<file path="config.mk">
export PLATFORM = asap7
export DESIGN_NAME = cache_mem_arbiter
export DESIGN_NICKNAME = d
export VERILOG_FILES = /design/src/rtl/cache_mem_arbiter.sv
export SDC_FILE = /design/constraint.sdc
export NUM_CORES = 1
export LEC_CHECK = 0
export ABC_CLOCK_PERIOD_IN_PS = 490
export BUFFER_PORTS_ARGS = -buffer_cell BUFx2_ASAP7_75t_R
export CORE_ASPECT_RATIO = 0.75
export CORE_UTILIZATION = 29
export CORNER = TC
export CTS_BUF_LIST = BUFx8_ASAP7_75t_R BUFx16f_ASAP7_75t_R
export DETAILED_ROUTE_END_ITERATION = 6
export PLACE_DENSITY = 0.89
export SYNTH_ARGS = -nofsm -noshare
export SYNTH_HDL_FRONTEND = slang
export SYNTH_SLANG_ARGS = --single-unit
</file>
<file path="constraint.sdc">
# times in ps, capacitances in fF
create_clock -name CLK -period 490 [get_ports CLK]
set_input_delay 24.5 -clock CLK [delete_from_list [all_inputs] [get_ports CLK]]
set_output_delay 24.5 -clock CLK [all_outputs]
set_load 3 [all_outputs]
</file>
<file path="src/rtl/cache_mem_arbiter.sv">
// cache_mem_arbiter: shares one memory port between an icache and a dcache.
// Latency: a request seen in IDLE is granted next cycle; wait drops in the
//   grant cycle once ramwait=0. There is always one IDLE cycle between grants.
// Backpressure: ramwait stalls the granted requester. The other requester
//   keeps its wait at 1 until it is granted.
//
// Ports:
//   CLK, nRST                     clock, asynchronous active-low reset
//   iREN, iaddr, iwait, iload     icache read-only request/response
//   dREN, dWEN, daddr, dstore,
//   dwait, dload                  dcache read/write request/response
//   ramREN, ramWEN, ramaddr,
//   ramstore, ramload, ramwait    shared memory port
//
// Define ARB_FAIR_EN for round-robin arbitration between the two caches.
// When it is not defined, the dcache has strict priority.

module cache_mem_arbiter #(
  parameter int ADDR_W = 32,
  parameter int WORD_W = 32
) (
  input  logic              CLK,
  input  logic              nRST,
  // icache
  input  logic              iREN,
  input  logic [ADDR_W-1:0] iaddr,
  output logic              iwait,
  output logic [WORD_W-1:0] iload,
  // dcache
  input  logic              dREN,
  input  logic              dWEN,
  input  logic [ADDR_W-1:0] daddr,
  input  logic [WORD_W-1:0] dstore,
  output logic              dwait,
  output logic [WORD_W-1:0] dload,
  // memory
  output logic              ramREN,
  output logic              ramWEN,
  output logic [ADDR_W-1:0] ramaddr,
  output logic [WORD_W-1:0] ramstore,
  input  logic [WORD_W-1:0] ramload,
  input  logic              ramwait
);

  typedef enum logic [1:0] {
    IDLE = 2'd0,
    IGNT = 2'd1,
    DGNT = 2'd2
  } state_t;

  state_t state, next_state;
  logic   d_req;

  assign d_req = dREN | dWEN;

  // The read data is passed straight through to both caches. Each cache
  // treats it as valid only while its own wait signal is low.
  assign iload = ramload;
  assign dload = ramload;

  always_ff @(posedge CLK or negedge nRST) begin
    if (!nRST) state <= IDLE;
    else       state <= next_state;
  end

`ifdef ARB_FAIR_EN
  // Holds the requester whose access last completed. An aborted access does
  // not count as a completion.
  typedef enum logic {
    LAST_I = 1'b0,
    LAST_D = 1'b1
  } last_t;

  last_t last_grant;

  always_ff @(posedge CLK or negedge nRST) begin
    if (!nRST) begin
      last_grant <= LAST_I;
    end else if (state == IGNT && iREN && !ramwait) begin
      last_grant <= LAST_I;
    end else if (state == DGNT && d_req && !ramwait) begin
      last_grant <= LAST_D;
    end
  end
`endif

  always_comb begin
    next_state = state;
    ramREN     = 1'b0;
    ramWEN     = 1'b0;
    ramaddr    = '0;
    ramstore   = '0;
    iwait      = 1'b1;
    dwait      = 1'b1;

    case (state)
      IDLE: begin
`ifdef ARB_FAIR_EN
        if (d_req && iREN)
          next_state = (last_grant == LAST_D) ? IGNT : DGNT;
        else if (d_req)
          next_state = DGNT;
        else if (iREN)
          next_state = IGNT;
        else
          next_state = IDLE;
`else
        if (d_req)
          next_state = DGNT;
        else if (iREN)
          next_state = IGNT;
        else
          next_state = IDLE;
`endif
      end

      IGNT: begin
        ramREN  = iREN;
        ramaddr = iaddr;
        // If the request is withdrawn, the access is aborted and wait stays high.
        iwait   = ~(iREN & ~ramwait);
        // Stay here only while the access is still running. Completion and
        // abort both return to IDLE.
        next_state = (iREN && ramwait) ? IGNT : IDLE;
      end

      DGNT: begin
        // When both strobes are set, the access is treated as a write.
        ramWEN   = dWEN;
        ramREN   = dREN & ~dWEN;
        ramaddr  = daddr;
        ramstore = dstore;
        dwait    = ~(d_req & ~ramwait);
        next_state = (d_req && ramwait) ? DGNT : IDLE;
      end

      default: begin
        next_state = IDLE;
      end
    endcase
  end

endmodule

</file>
==> results of run 1 <==
## layer usage
layer,up-vias,share of wire,GRT usage
M3,205,0.30,0.113
M6,2,0.075,0.0645
M1,706,-,-
M4,126,0.18,0.0507
M7,-,0,0
M5,72,0.15,0.0572
M2,843,0.30,0.152
## stage by stage
step | std cells | area (um^2)
4_1_cts | 306 | 24.3
5_1_grt | 306 | 24.3
3_3_place_gp | 301 | 23.6
3_5_place_dp | 301 | 23.6
6_report | 306 | 24.3
2_1_floorplan | 162 | 16.2
## power groups by stage
| stage | combinational [mW] | clock, mW | sequential (mW) |
|---|---|---|---|
| floorplan | 0.0622 | 0 | 0.00477 |
| global placement | 0.0723 | 0 | 0.00476 |
| detailed placement | 0.0728 | 0 | 0.00479 |
| CTS | 0.0732 | 0.0241 | 0.00474 |
| global route | 0.0754 | 0.0245 | 0.00477 |
| finish | 0.0726 | 0.0239 | 0.00475 |
## logic make-up after synthesis
kind of cell / count (synthesis) / share of synthesized area
compound gates: 36 / 0.315
buf+inv: 80 / 0.402
flops: 2 / 0.0471
other cells: 1 / 0.00271
simple gates: 42 / 0.233
## synth_stat cells (all sizes together)
| cell | instances | area, um^2 |
|---|---|---|
| OR4 | 2 | 0.204 |
| NOR2 | 2 | 0.175 |
| OA21 | 2 | 0.204 |
| INV | 3 | 0.190 |
| DFFASRHQN | 2 | 0.758 |
| TIEHI | 1 | 0.0437 |
| AO32 | 1 | 0.117 |
| BUF | 77 | 6.28 |
| AO22 | 32 | 4.64 |
| AND3 | 33 | 2.89 |
| AND2 | 5 | 0.496 |
| OA211 | 1 | 0.117 |
## worst max-delay path, cell delays in order, from the launching register on
cell and delay [ps]:
DFFASRHQNx1 83, INVx4 40, AND2x4 49, AO22x2 36, BUFx2 24
## worst max path at each step
stage              from           to  slack [ps]  cells after the start
3_5_place_dp   state[1]  ramaddr[31]         229                      4
6_report       state[1]  ramaddr[24]         185                      4
3_3_place_gp   state[1]  ramaddr[31]         234                      4
4_1_cts        state[1]  ramaddr[31]         186                      4
2_1_floorplan  state[1]  ramaddr[10]         288                      4
5_1_grt        state[1]  ramaddr[31]         177                      4
## cell type report
type / instances / share of cell area
repair buffers: 172 / 0.517
multi-input cells: 78 / 0.364
well taps: 46 / 0.0552
flip-flops and latches: 2 / 0.0312
clock buffers: 3 / 0.0216
inverters: 3 / 0.00780
tie cells: 2 / 0.00360
==> flow_summary_export.csv, run 1 <==
group,metric,value,unit
route,drt_iter0_drc,27,
cells_and_area,reg.largest.list,"state: 2 flops",
cells_and_area,num_antenna_cells,0,
critical_path,reg2reg_from,"state[0]",
place,port_buffers,169,
clock_tree,postCtsHoldBufs,2,
cells_and_area,layout_commonest_cell,"BUFx2",
route,wl_m2,196,um
sta,slew_viol_final,0,
global_routing,track_usage,0.0816,
route,drc_errors,0,
min_path,hp-class,"in2async",
clock_tree,clock_latency,40,ps
critical_path,crit_fanout,35,
yosys,yosysWarnings,1,
global_routing,grt-ovfl-total,0,
clock_tree,max-clock-path-buffers,2,
status,outcome,"completed",
cells_and_area,largest_reg_flops,2,
sta,fmax,3.28,GHz
global_routing,grt_pass1_vias,1875,
power,ir_drop,0.00116,V
power,clkPwrFrac,0.236,
route,wl,655,um
power,intPower,0.0620,mW
power,total_power,0.101,mW
clock_tree,cts_sinks,2,
sta,finalSetupViolations,0,
clock_tree,clockRootBuffer,"BUFx8",
power,switching_share,0.387,
global_routing,grt_max_degree,39,
die,die_height,8.46,um
yosys,netlist_area,16.1,um^2
cells_and_area,fin_nets,396,
yosys,synth.avg_cell_area,0.100,um^2
yosys,synth_cell_types,18,
cells_and_area,drive_above_1_share,0.827,
cells_and_area,area_growth,50.8,%
sta,finalCriticalPeriod,305,ps
place,hpwl,565,um
power,power.switching,0.0392,mW
die,start_util,0.304,
critical_path,crit_type,"reg2out",
route,vias_per_cell,6.39,
cells_and_area,final_cell_mix,"BUFx2 (171), AND3x1 (33), AO22x2 (30)",
sta,hold_violations,0,
sta,period_share,0.622,
cells_and_area,final_core_util,0.458,
power,combPwrFrac,0.717,
route,wl_per_cell,2.14,um
critical_path,arrival,281,ps
sta,clock_skew,0.462,ps
yosys,syn_inst,161,
clock_tree,cts_buffers,3,
critical_path,rr_worst_depth,3,
critical_path,start_kind,"flop",
die,ios,266,
cells_and_area,nFillCells,278,
critical_path,regToRegEndpoint,"state[0]",
route,via_count,1954,
cells_and_area,top_register,"state",
job,maxCapViolations,0,
clock_tree,cts_resized,0,
sta,holdWs,5.61,ps
die,core_region_area,53.0,um^2
power,seqPwrFrac,0.047,
place,dp_slack,229,ps
cells_and_area,multi_input_area,8.84,um^2
sta,relSlewSlack,0.660,
route,m3_length,196,um
global_routing,grt_pass1_wl,917,um
route,first_pass_iters,4,
critical_path,reg2reg_slack,297,ps
sta,worstMarginPinSlew,109,ps
sta,fin_ws,185,ps
clock_tree,h-tree-depth,1,
place,gp_congestion,0.554,
yosys,ys_seq_area_frac,0.0471,
sta,totalNegativeSetupSlack,0,ps
power,leakagePower,21.2,nW
clock_tree,cts_tree,"built",
die,dieArea,89.7,um^2
sta,rsz0062_at_grt,"false",
critical_path,worstPathRequired,466,ps
power,p_per_area,4170,mW/mm^2
critical_path,cp-end-kind,"output pin",
die,die_w,10.6,um
die,rows,23,
route,ant_nets,0,
clock_tree,clk_pin_slew,8,ps
clock_tree,cts_setup_buffers,0,
yosys,yosys_register_bits,2,
cells_and_area,ff_latch_area,0.758,um^2
route,m4_length,115,um
Note: power is estimated with default switching activity, not from simulation.
==> run 2, diff against run 1 <==
ABC_CLOCK_PERIOD_IN_PS = 265   (was 490)
CORE_UTILIZATION = 24   (was 29)
PLACE_DENSITY = 0.79   (was 0.89)
clock period = 265 ps   (was 490 ps; I/O delays follow)
==> run 2 against run 1 <==
Net effect:
- hold slack got worse by 3.5 ps
- first-iteration DRC count fell by 41%
- sequential power rose by 77%
- worst setup slack got worse by 170 ps
- clock-buffer cell count did not move
- clock skew fell by 0.087 ps
- non-clock buffer count rose by 7
- global-route usage fell by 1.1 points
- final area rose by 4.3%
- largest power group unchanged
==> flow_summary_export.csv, run 2 (same netlist as run 1, synthesis figures left out) <==
group,metric,value,unit
status,outcome,"completed",
sta,finalCriticalPeriod,253,ps
critical_path,cpPeakStageDelay,69,ps
cells_and_area,layout_commonest_cell,"BUFx2",
die,ios,266,
cells_and_area,num_antenna_cells,0,
route,drc_errors,0,
critical_path,critical-path-slowest-cell,"DFFASRHQNx1",
cells_and_area,reg.largest.list,"state: 2 flops",
power,intPower,0.119,mW
place,port_buffers,169,
route,ant_nets,0,
clock_tree,h-tree-depth,1,
min_path,hp-class,"in2reg",
cells_and_area,area_growth,57.3,%
route,wl_per_cell,2.03,um
route,drt_iter0_drc,16,
global_routing,grt_pass1_wl,941,um
die,start_util,0.254,
cells_and_area,final_cell_mix,"BUFx2 (172), AND3x1 (33), AO22x2 (30)",
cells_and_area,fin_nets,403,
power,combPwrFrac,0.727,
sta,fmax,3.94,GHz
global_routing,grt-ovfl-total,0,
sta,worstMarginPinSlew,62.1,ps
route,first_pass_iters,3,
die,core_region_area,63.4,um^2
critical_path,crit_fanout,32,
sta,period_share,0.957,
cells_and_area,largest_reg_flops,2,
clock_tree,clk_pin_slew,8,ps
power,leakagePower,23.1,nW
route,wl,643,um
place,place_inst,307,
job,maxCapViolations,0,
power,switching_share,0.384,
sta,relSlewSlack,0.806,
critical_path,crit_type,"reg2out",
critical_path,arrival,240,ps
clock_tree,cts_sinks,2,
die,die_height,9.10,um
place,gp_congestion,0.556,
route,vias_per_cell,6.16,
sta,hold_violations,0,
die,dieArea,104,um^2
global_routing,grt_max_degree,39,
critical_path,start_kind,"flop",
cells_and_area,nFillCells,327,
global_routing,track_usage,0.0706,
cells_and_area,instances_no_fill,317,
sta,slew_viol_final,0,
die,die_w,11.5,um
power,power.switching,0.0738,mW
route,via_count,1953,
cells_and_area,drive_above_1_share,0.831,
critical_path,path_cells,"BUFx10 -> AND2x6 -> AO22x2 -> BUFx2",
clock_tree,clockRootBuffer,"BUFx8",
route,m3_length,199,um
sta,totalNegativeSetupSlack,0,ps
critical_path,crit_family,"flip-flops",
clock_tree,clock_latency,40,ps
clock_tree,cts_buffers,3,
critical_path,cp_num_buf_inv,2,
sta,clock_skew,0.376,ps
critical_path,cp-end-kind,"output pin",
route,wl_m2,194,um
power,clkPwrFrac,0.229,
clock_tree,cts_tree,"built",
power,seqPwrFrac,0.044,
sta,finalSetupViolations,0,
die,rows,25,
place,hpwl,557,um
route,m4_length,137,um
clock_tree,max-clock-path-buffers,2,
power,ir_drop,0.00216,V
global_routing,grt_pass1_vias,1929,
sta,rsz0062_at_grt,"false",
cells_and_area,top_register,"state",
critical_path,worstPathRequired,252,ps
power,p_per_area,7590,mW/mm^2
## run 2: repair_timing
action                                  4_1_cts  5_1_grt
cloned                                        0        1
endpoints found under the hold margin         2        0
pin swaps                                     0        1
endpoints found under the setup margin       32       30
resized for setup                             3        0
setup buffers                                 0        3
hold buffers                                  3        0
## run 2: final cells by class
cell class	count	area, um^2	share of cell area
tie cells	2	0.0875	0.00345
well taps	50	1.46	0.0575
inverters	3	0.190	0.00748
repair buffers	179	13.4	0.529
flip-flops and latches	2	0.758	0.0299
clock buffers	3	0.525	0.0207
multi-input cells	78	8.92	0.352
## run 2: metrics by stage
step / hold WS (ps) / utilization / cell area (um^2) / total power, mW / setup slack, ps
after floorplan: -7.91 / - / 16.2 / 0.124 / 73.8
after global placement: 5.75 / 0.379 / 24.0 / 0.145 / 40.8
after detailed placement: 5.81 / 0.379 / 24.0 / 0.146 / 36.2
after CTS: 1.82 / 0.393 / 24.9 / 0.192 / 1.96
after global routing: 2.16 / 0.400 / 25.3 / 0.200 / 6.82
final: 2.15 / 0.400 / 25.3 / 0.192 / 11.5
## run 2: final timing paths
kind	start	end	slack, ps	depth (start not counted)
max in group asynchronous	nRST	state[1]	242	4
worst min register to register	state[0]	state[0]	117	3
worst min-delay path	dREN	state[1]	2	2
min in group asynchronous	nRST	state[0]	10	4
worst max-delay path	state[0]	ramaddr[3]	12	4
worst max register to register	state[0]	state[0]	67	4
## run 2: power by group through the flow
stage | clock network (mW) | registers (mW) | logic [mW]
5_1_grt | 0.0456 | 0.00848 | 0.145
3_3_place_gp | 0 | 0.00834 | 0.137
3_5_place_dp | 0 | 0.00835 | 0.138
6_report | 0.0441 | 0.00840 | 0.140
4_1_cts | 0.0444 | 0.00836 | 0.140
2_1_floorplan | 0 | 0.00883 | 0.115
## run 2: layer usage
layer / up-vias / GRT usage / share of wire
M4: 124 / 0.0565 / 0.21
M6: 0 / 0.0302 / 0.039
M3: 215 / 0.0990 / 0.31
M1: 720 / - / -
M5: 52 / 0.0473 / 0.13
M2: 842 / 0.133 / 0.30
M7: - / 0 / 0
==> run 3, diff against run 2 <==
ABC_CLOCK_PERIOD_IN_PS = 310   (was 265)
CORE_UTILIZATION = 29   (was 24)
PLACE_DENSITY = 0.89   (was 0.79)
clock period = 310 ps   (was 265 ps; I/O delays follow)
==> run 3 against run 2 <==
Net effect:
- die area fell by 14%
- combinational power fell by 17%
- register-to-register slack improved by 69 ps
- first-iteration DRC count rose by 31%
- clock power fell by 15%
- core utilization rose by 6.3 points
- largest cell class unchanged
- global-route usage rose by 1.3 points
- routed wire length rose by 3.4%
- total power fell by 16%
- hold slack improved by 1.9 ps
==> flow_summary_export.csv, run 3 (same netlist as run 1, synthesis figures left out) <==
group,metric,value,unit
cells_and_area,area_growth,52.1,%
clock_tree,cts_tree,"built",
critical_path,worstPathRequired,295,ps
clock_tree,cts_setup_buffers,0,
die,die_height,8.46,um
critical_path,crit_fanout,32,
power,total_power,0.161,mW
power,p_per_area,6570,mW/mm^2
critical_path,start_kind,"flop",
cells_and_area,num_antenna_cells,0,
place,port_buffers,169,
cells_and_area,nFillCells,283,
global_routing,grt_pass1_vias,1888,
place,gp_congestion,0.583,
clock_tree,cts_resized,0,
critical_path,arrival,271,ps
route,m3_length,194,um
route,wl,665,um
power,leakagePower,21.5,nW
cells_and_area,layout_commonest_cell,"BUFx2",
cells_and_area,drive_above_1_share,0.828,
sta,period_share,0.923,
critical_path,crit_type,"reg2out",
sta,clock_skew,0.286,ps
sta,fmax,3.49,GHz
sta,relSlewSlack,0.660,
route,drc_errors,0,
sta,totalNegativeSetupSlack,0,ps
critical_path,cp-end-kind,"output pin",
clock_tree,cts_sinks,2,
global_routing,grt_pass1_wl,937,um
clock_tree,h-tree-depth,1,
cells_and_area,top_register,"state",
route,ant_nets,0,
route,vias_per_cell,6.30,
sta,finalSetupViolations,0,
route,wl_per_cell,2.16,um
cells_and_area,largest_reg_flops,2,
critical_path,reg2reg_slack,136,ps
min_path,hold_depth,2,
route,drt_iter0_drc,21,
clock_tree,clk_pin_slew,8,ps
job,maxCapViolations,0,
route,m4_length,113,um
clock_tree,clock_latency,40,ps
die,die_w,10.6,um
route,via_count,1941,
die,ios,266,
global_routing,grt_max_degree,39,
global_routing,grt-ovfl-total,0,
critical_path,rr_worst_depth,3,
die,dieArea,89.7,um^2
sta,finalCriticalPeriod,286,ps
min_path,hp-class,"in2reg",
cells_and_area,reg.largest.list,"state: 2 flops",
route,first_pass_iters,2,
place,hpwl,568,um
sta,hold_violations,0,
route,wl_m2,202,um
sta,slew_viol_final,0,
sta,rsz0062_at_grt,"false",
status,outcome,"completed",
clock_tree,cts_buffers,3,
cells_and_area,final_cell_mix,"BUFx2 (172), AND3x1 (33), AO22x2 (30)",
sta,worstMarginPinSlew,109,ps
die,rows,23,
die,start_util,0.304,
clock_tree,max-clock-path-buffers,2,
cells_and_area,instances_no_fill,308,
power,ir_drop,0.00167,V
clock_tree,clockRootBuffer,"BUFx8",
global_routing,track_usage,0.0836,
cells_and_area,fin_nets,398,
die,core_region_area,53.0,um^2
place,place_inst,302,
==> run 3: through the flow <==
| stage | instance area (um^2) | util | hold WS [ps] | worst slack, ps |
|---|---|---|---|---|
| after detailed placement | 23.8 | 0.449 | 8.06 | 67.8 |
| after floorplan | 16.2 | - | -5.66 | 117 |
| after global placement | 23.8 | 0.449 | 8.00 | 73.4 |
| after global routing | 24.5 | 0.463 | 4.26 | 15.4 |
| final | 24.5 | 0.463 | 4.09 | 23.8 |
| after CTS | 24.5 | 0.463 | 3.35 | 24.5 |
==> run 3: path summary, 6_finish.rpt <==
check	from	end
max	state[1]	ramaddr[4]
min	dREN	state[1]
max reg2reg	state[0]	state[1]
min reg2reg	state[1]	state[0]
max in group asynchronous	nRST	state[0]
min in group asynchronous	nRST	state[1]
==> run 3: routing by layer <==
layer | GRT usage | up-vias
M7 | 0 | -
M2 | 0.164 | 829
M6 | 0.0645 | 4
M1 | - | 710
M4 | 0.0511 | 119
M5 | 0.0601 | 77
M3 | 0.109 | 202
==> run 3: critical path, cell delays in order, from the launching register on <==
cell and delay [ps]:
DFFASRHQNx1 83, AND2x2 72, AO22x2 44, BUFx2 24
==> run 3: timing repair <==
action,4_1_cts,5_1_grt
hold buffers,3,0
setup endpoints to repair,0,0
hold endpoints to repair,2,0
==> run 3: area by class of cell <==
type | instances | area [um^2] | area share
tap | 46 | 1.34 | 0.0547
multi-input combinational | 78 | 8.84 | 0.360
inverter | 3 | 0.190 | 0.00773
timing repair buffer | 174 | 12.8 | 0.521
sequential | 2 | 0.758 | 0.0309
tie | 2 | 0.0875 | 0.00357
clock buffer | 3 | 0.525 | 0.0214
==> run 3: where the power goes <==
| part | total (mW) | internal, mW | switching (mW) | leakage [nW] |
|---|---|---|---|---|
| clock | 0.0374 | 0.0324 | 0.00497 | 0.716 |
| sequential | 0.00755 | 0.00625 | 0.00130 | 0.327 |
| combinational | 0.116 | 0.0601 | 0.0559 | 20.5 |
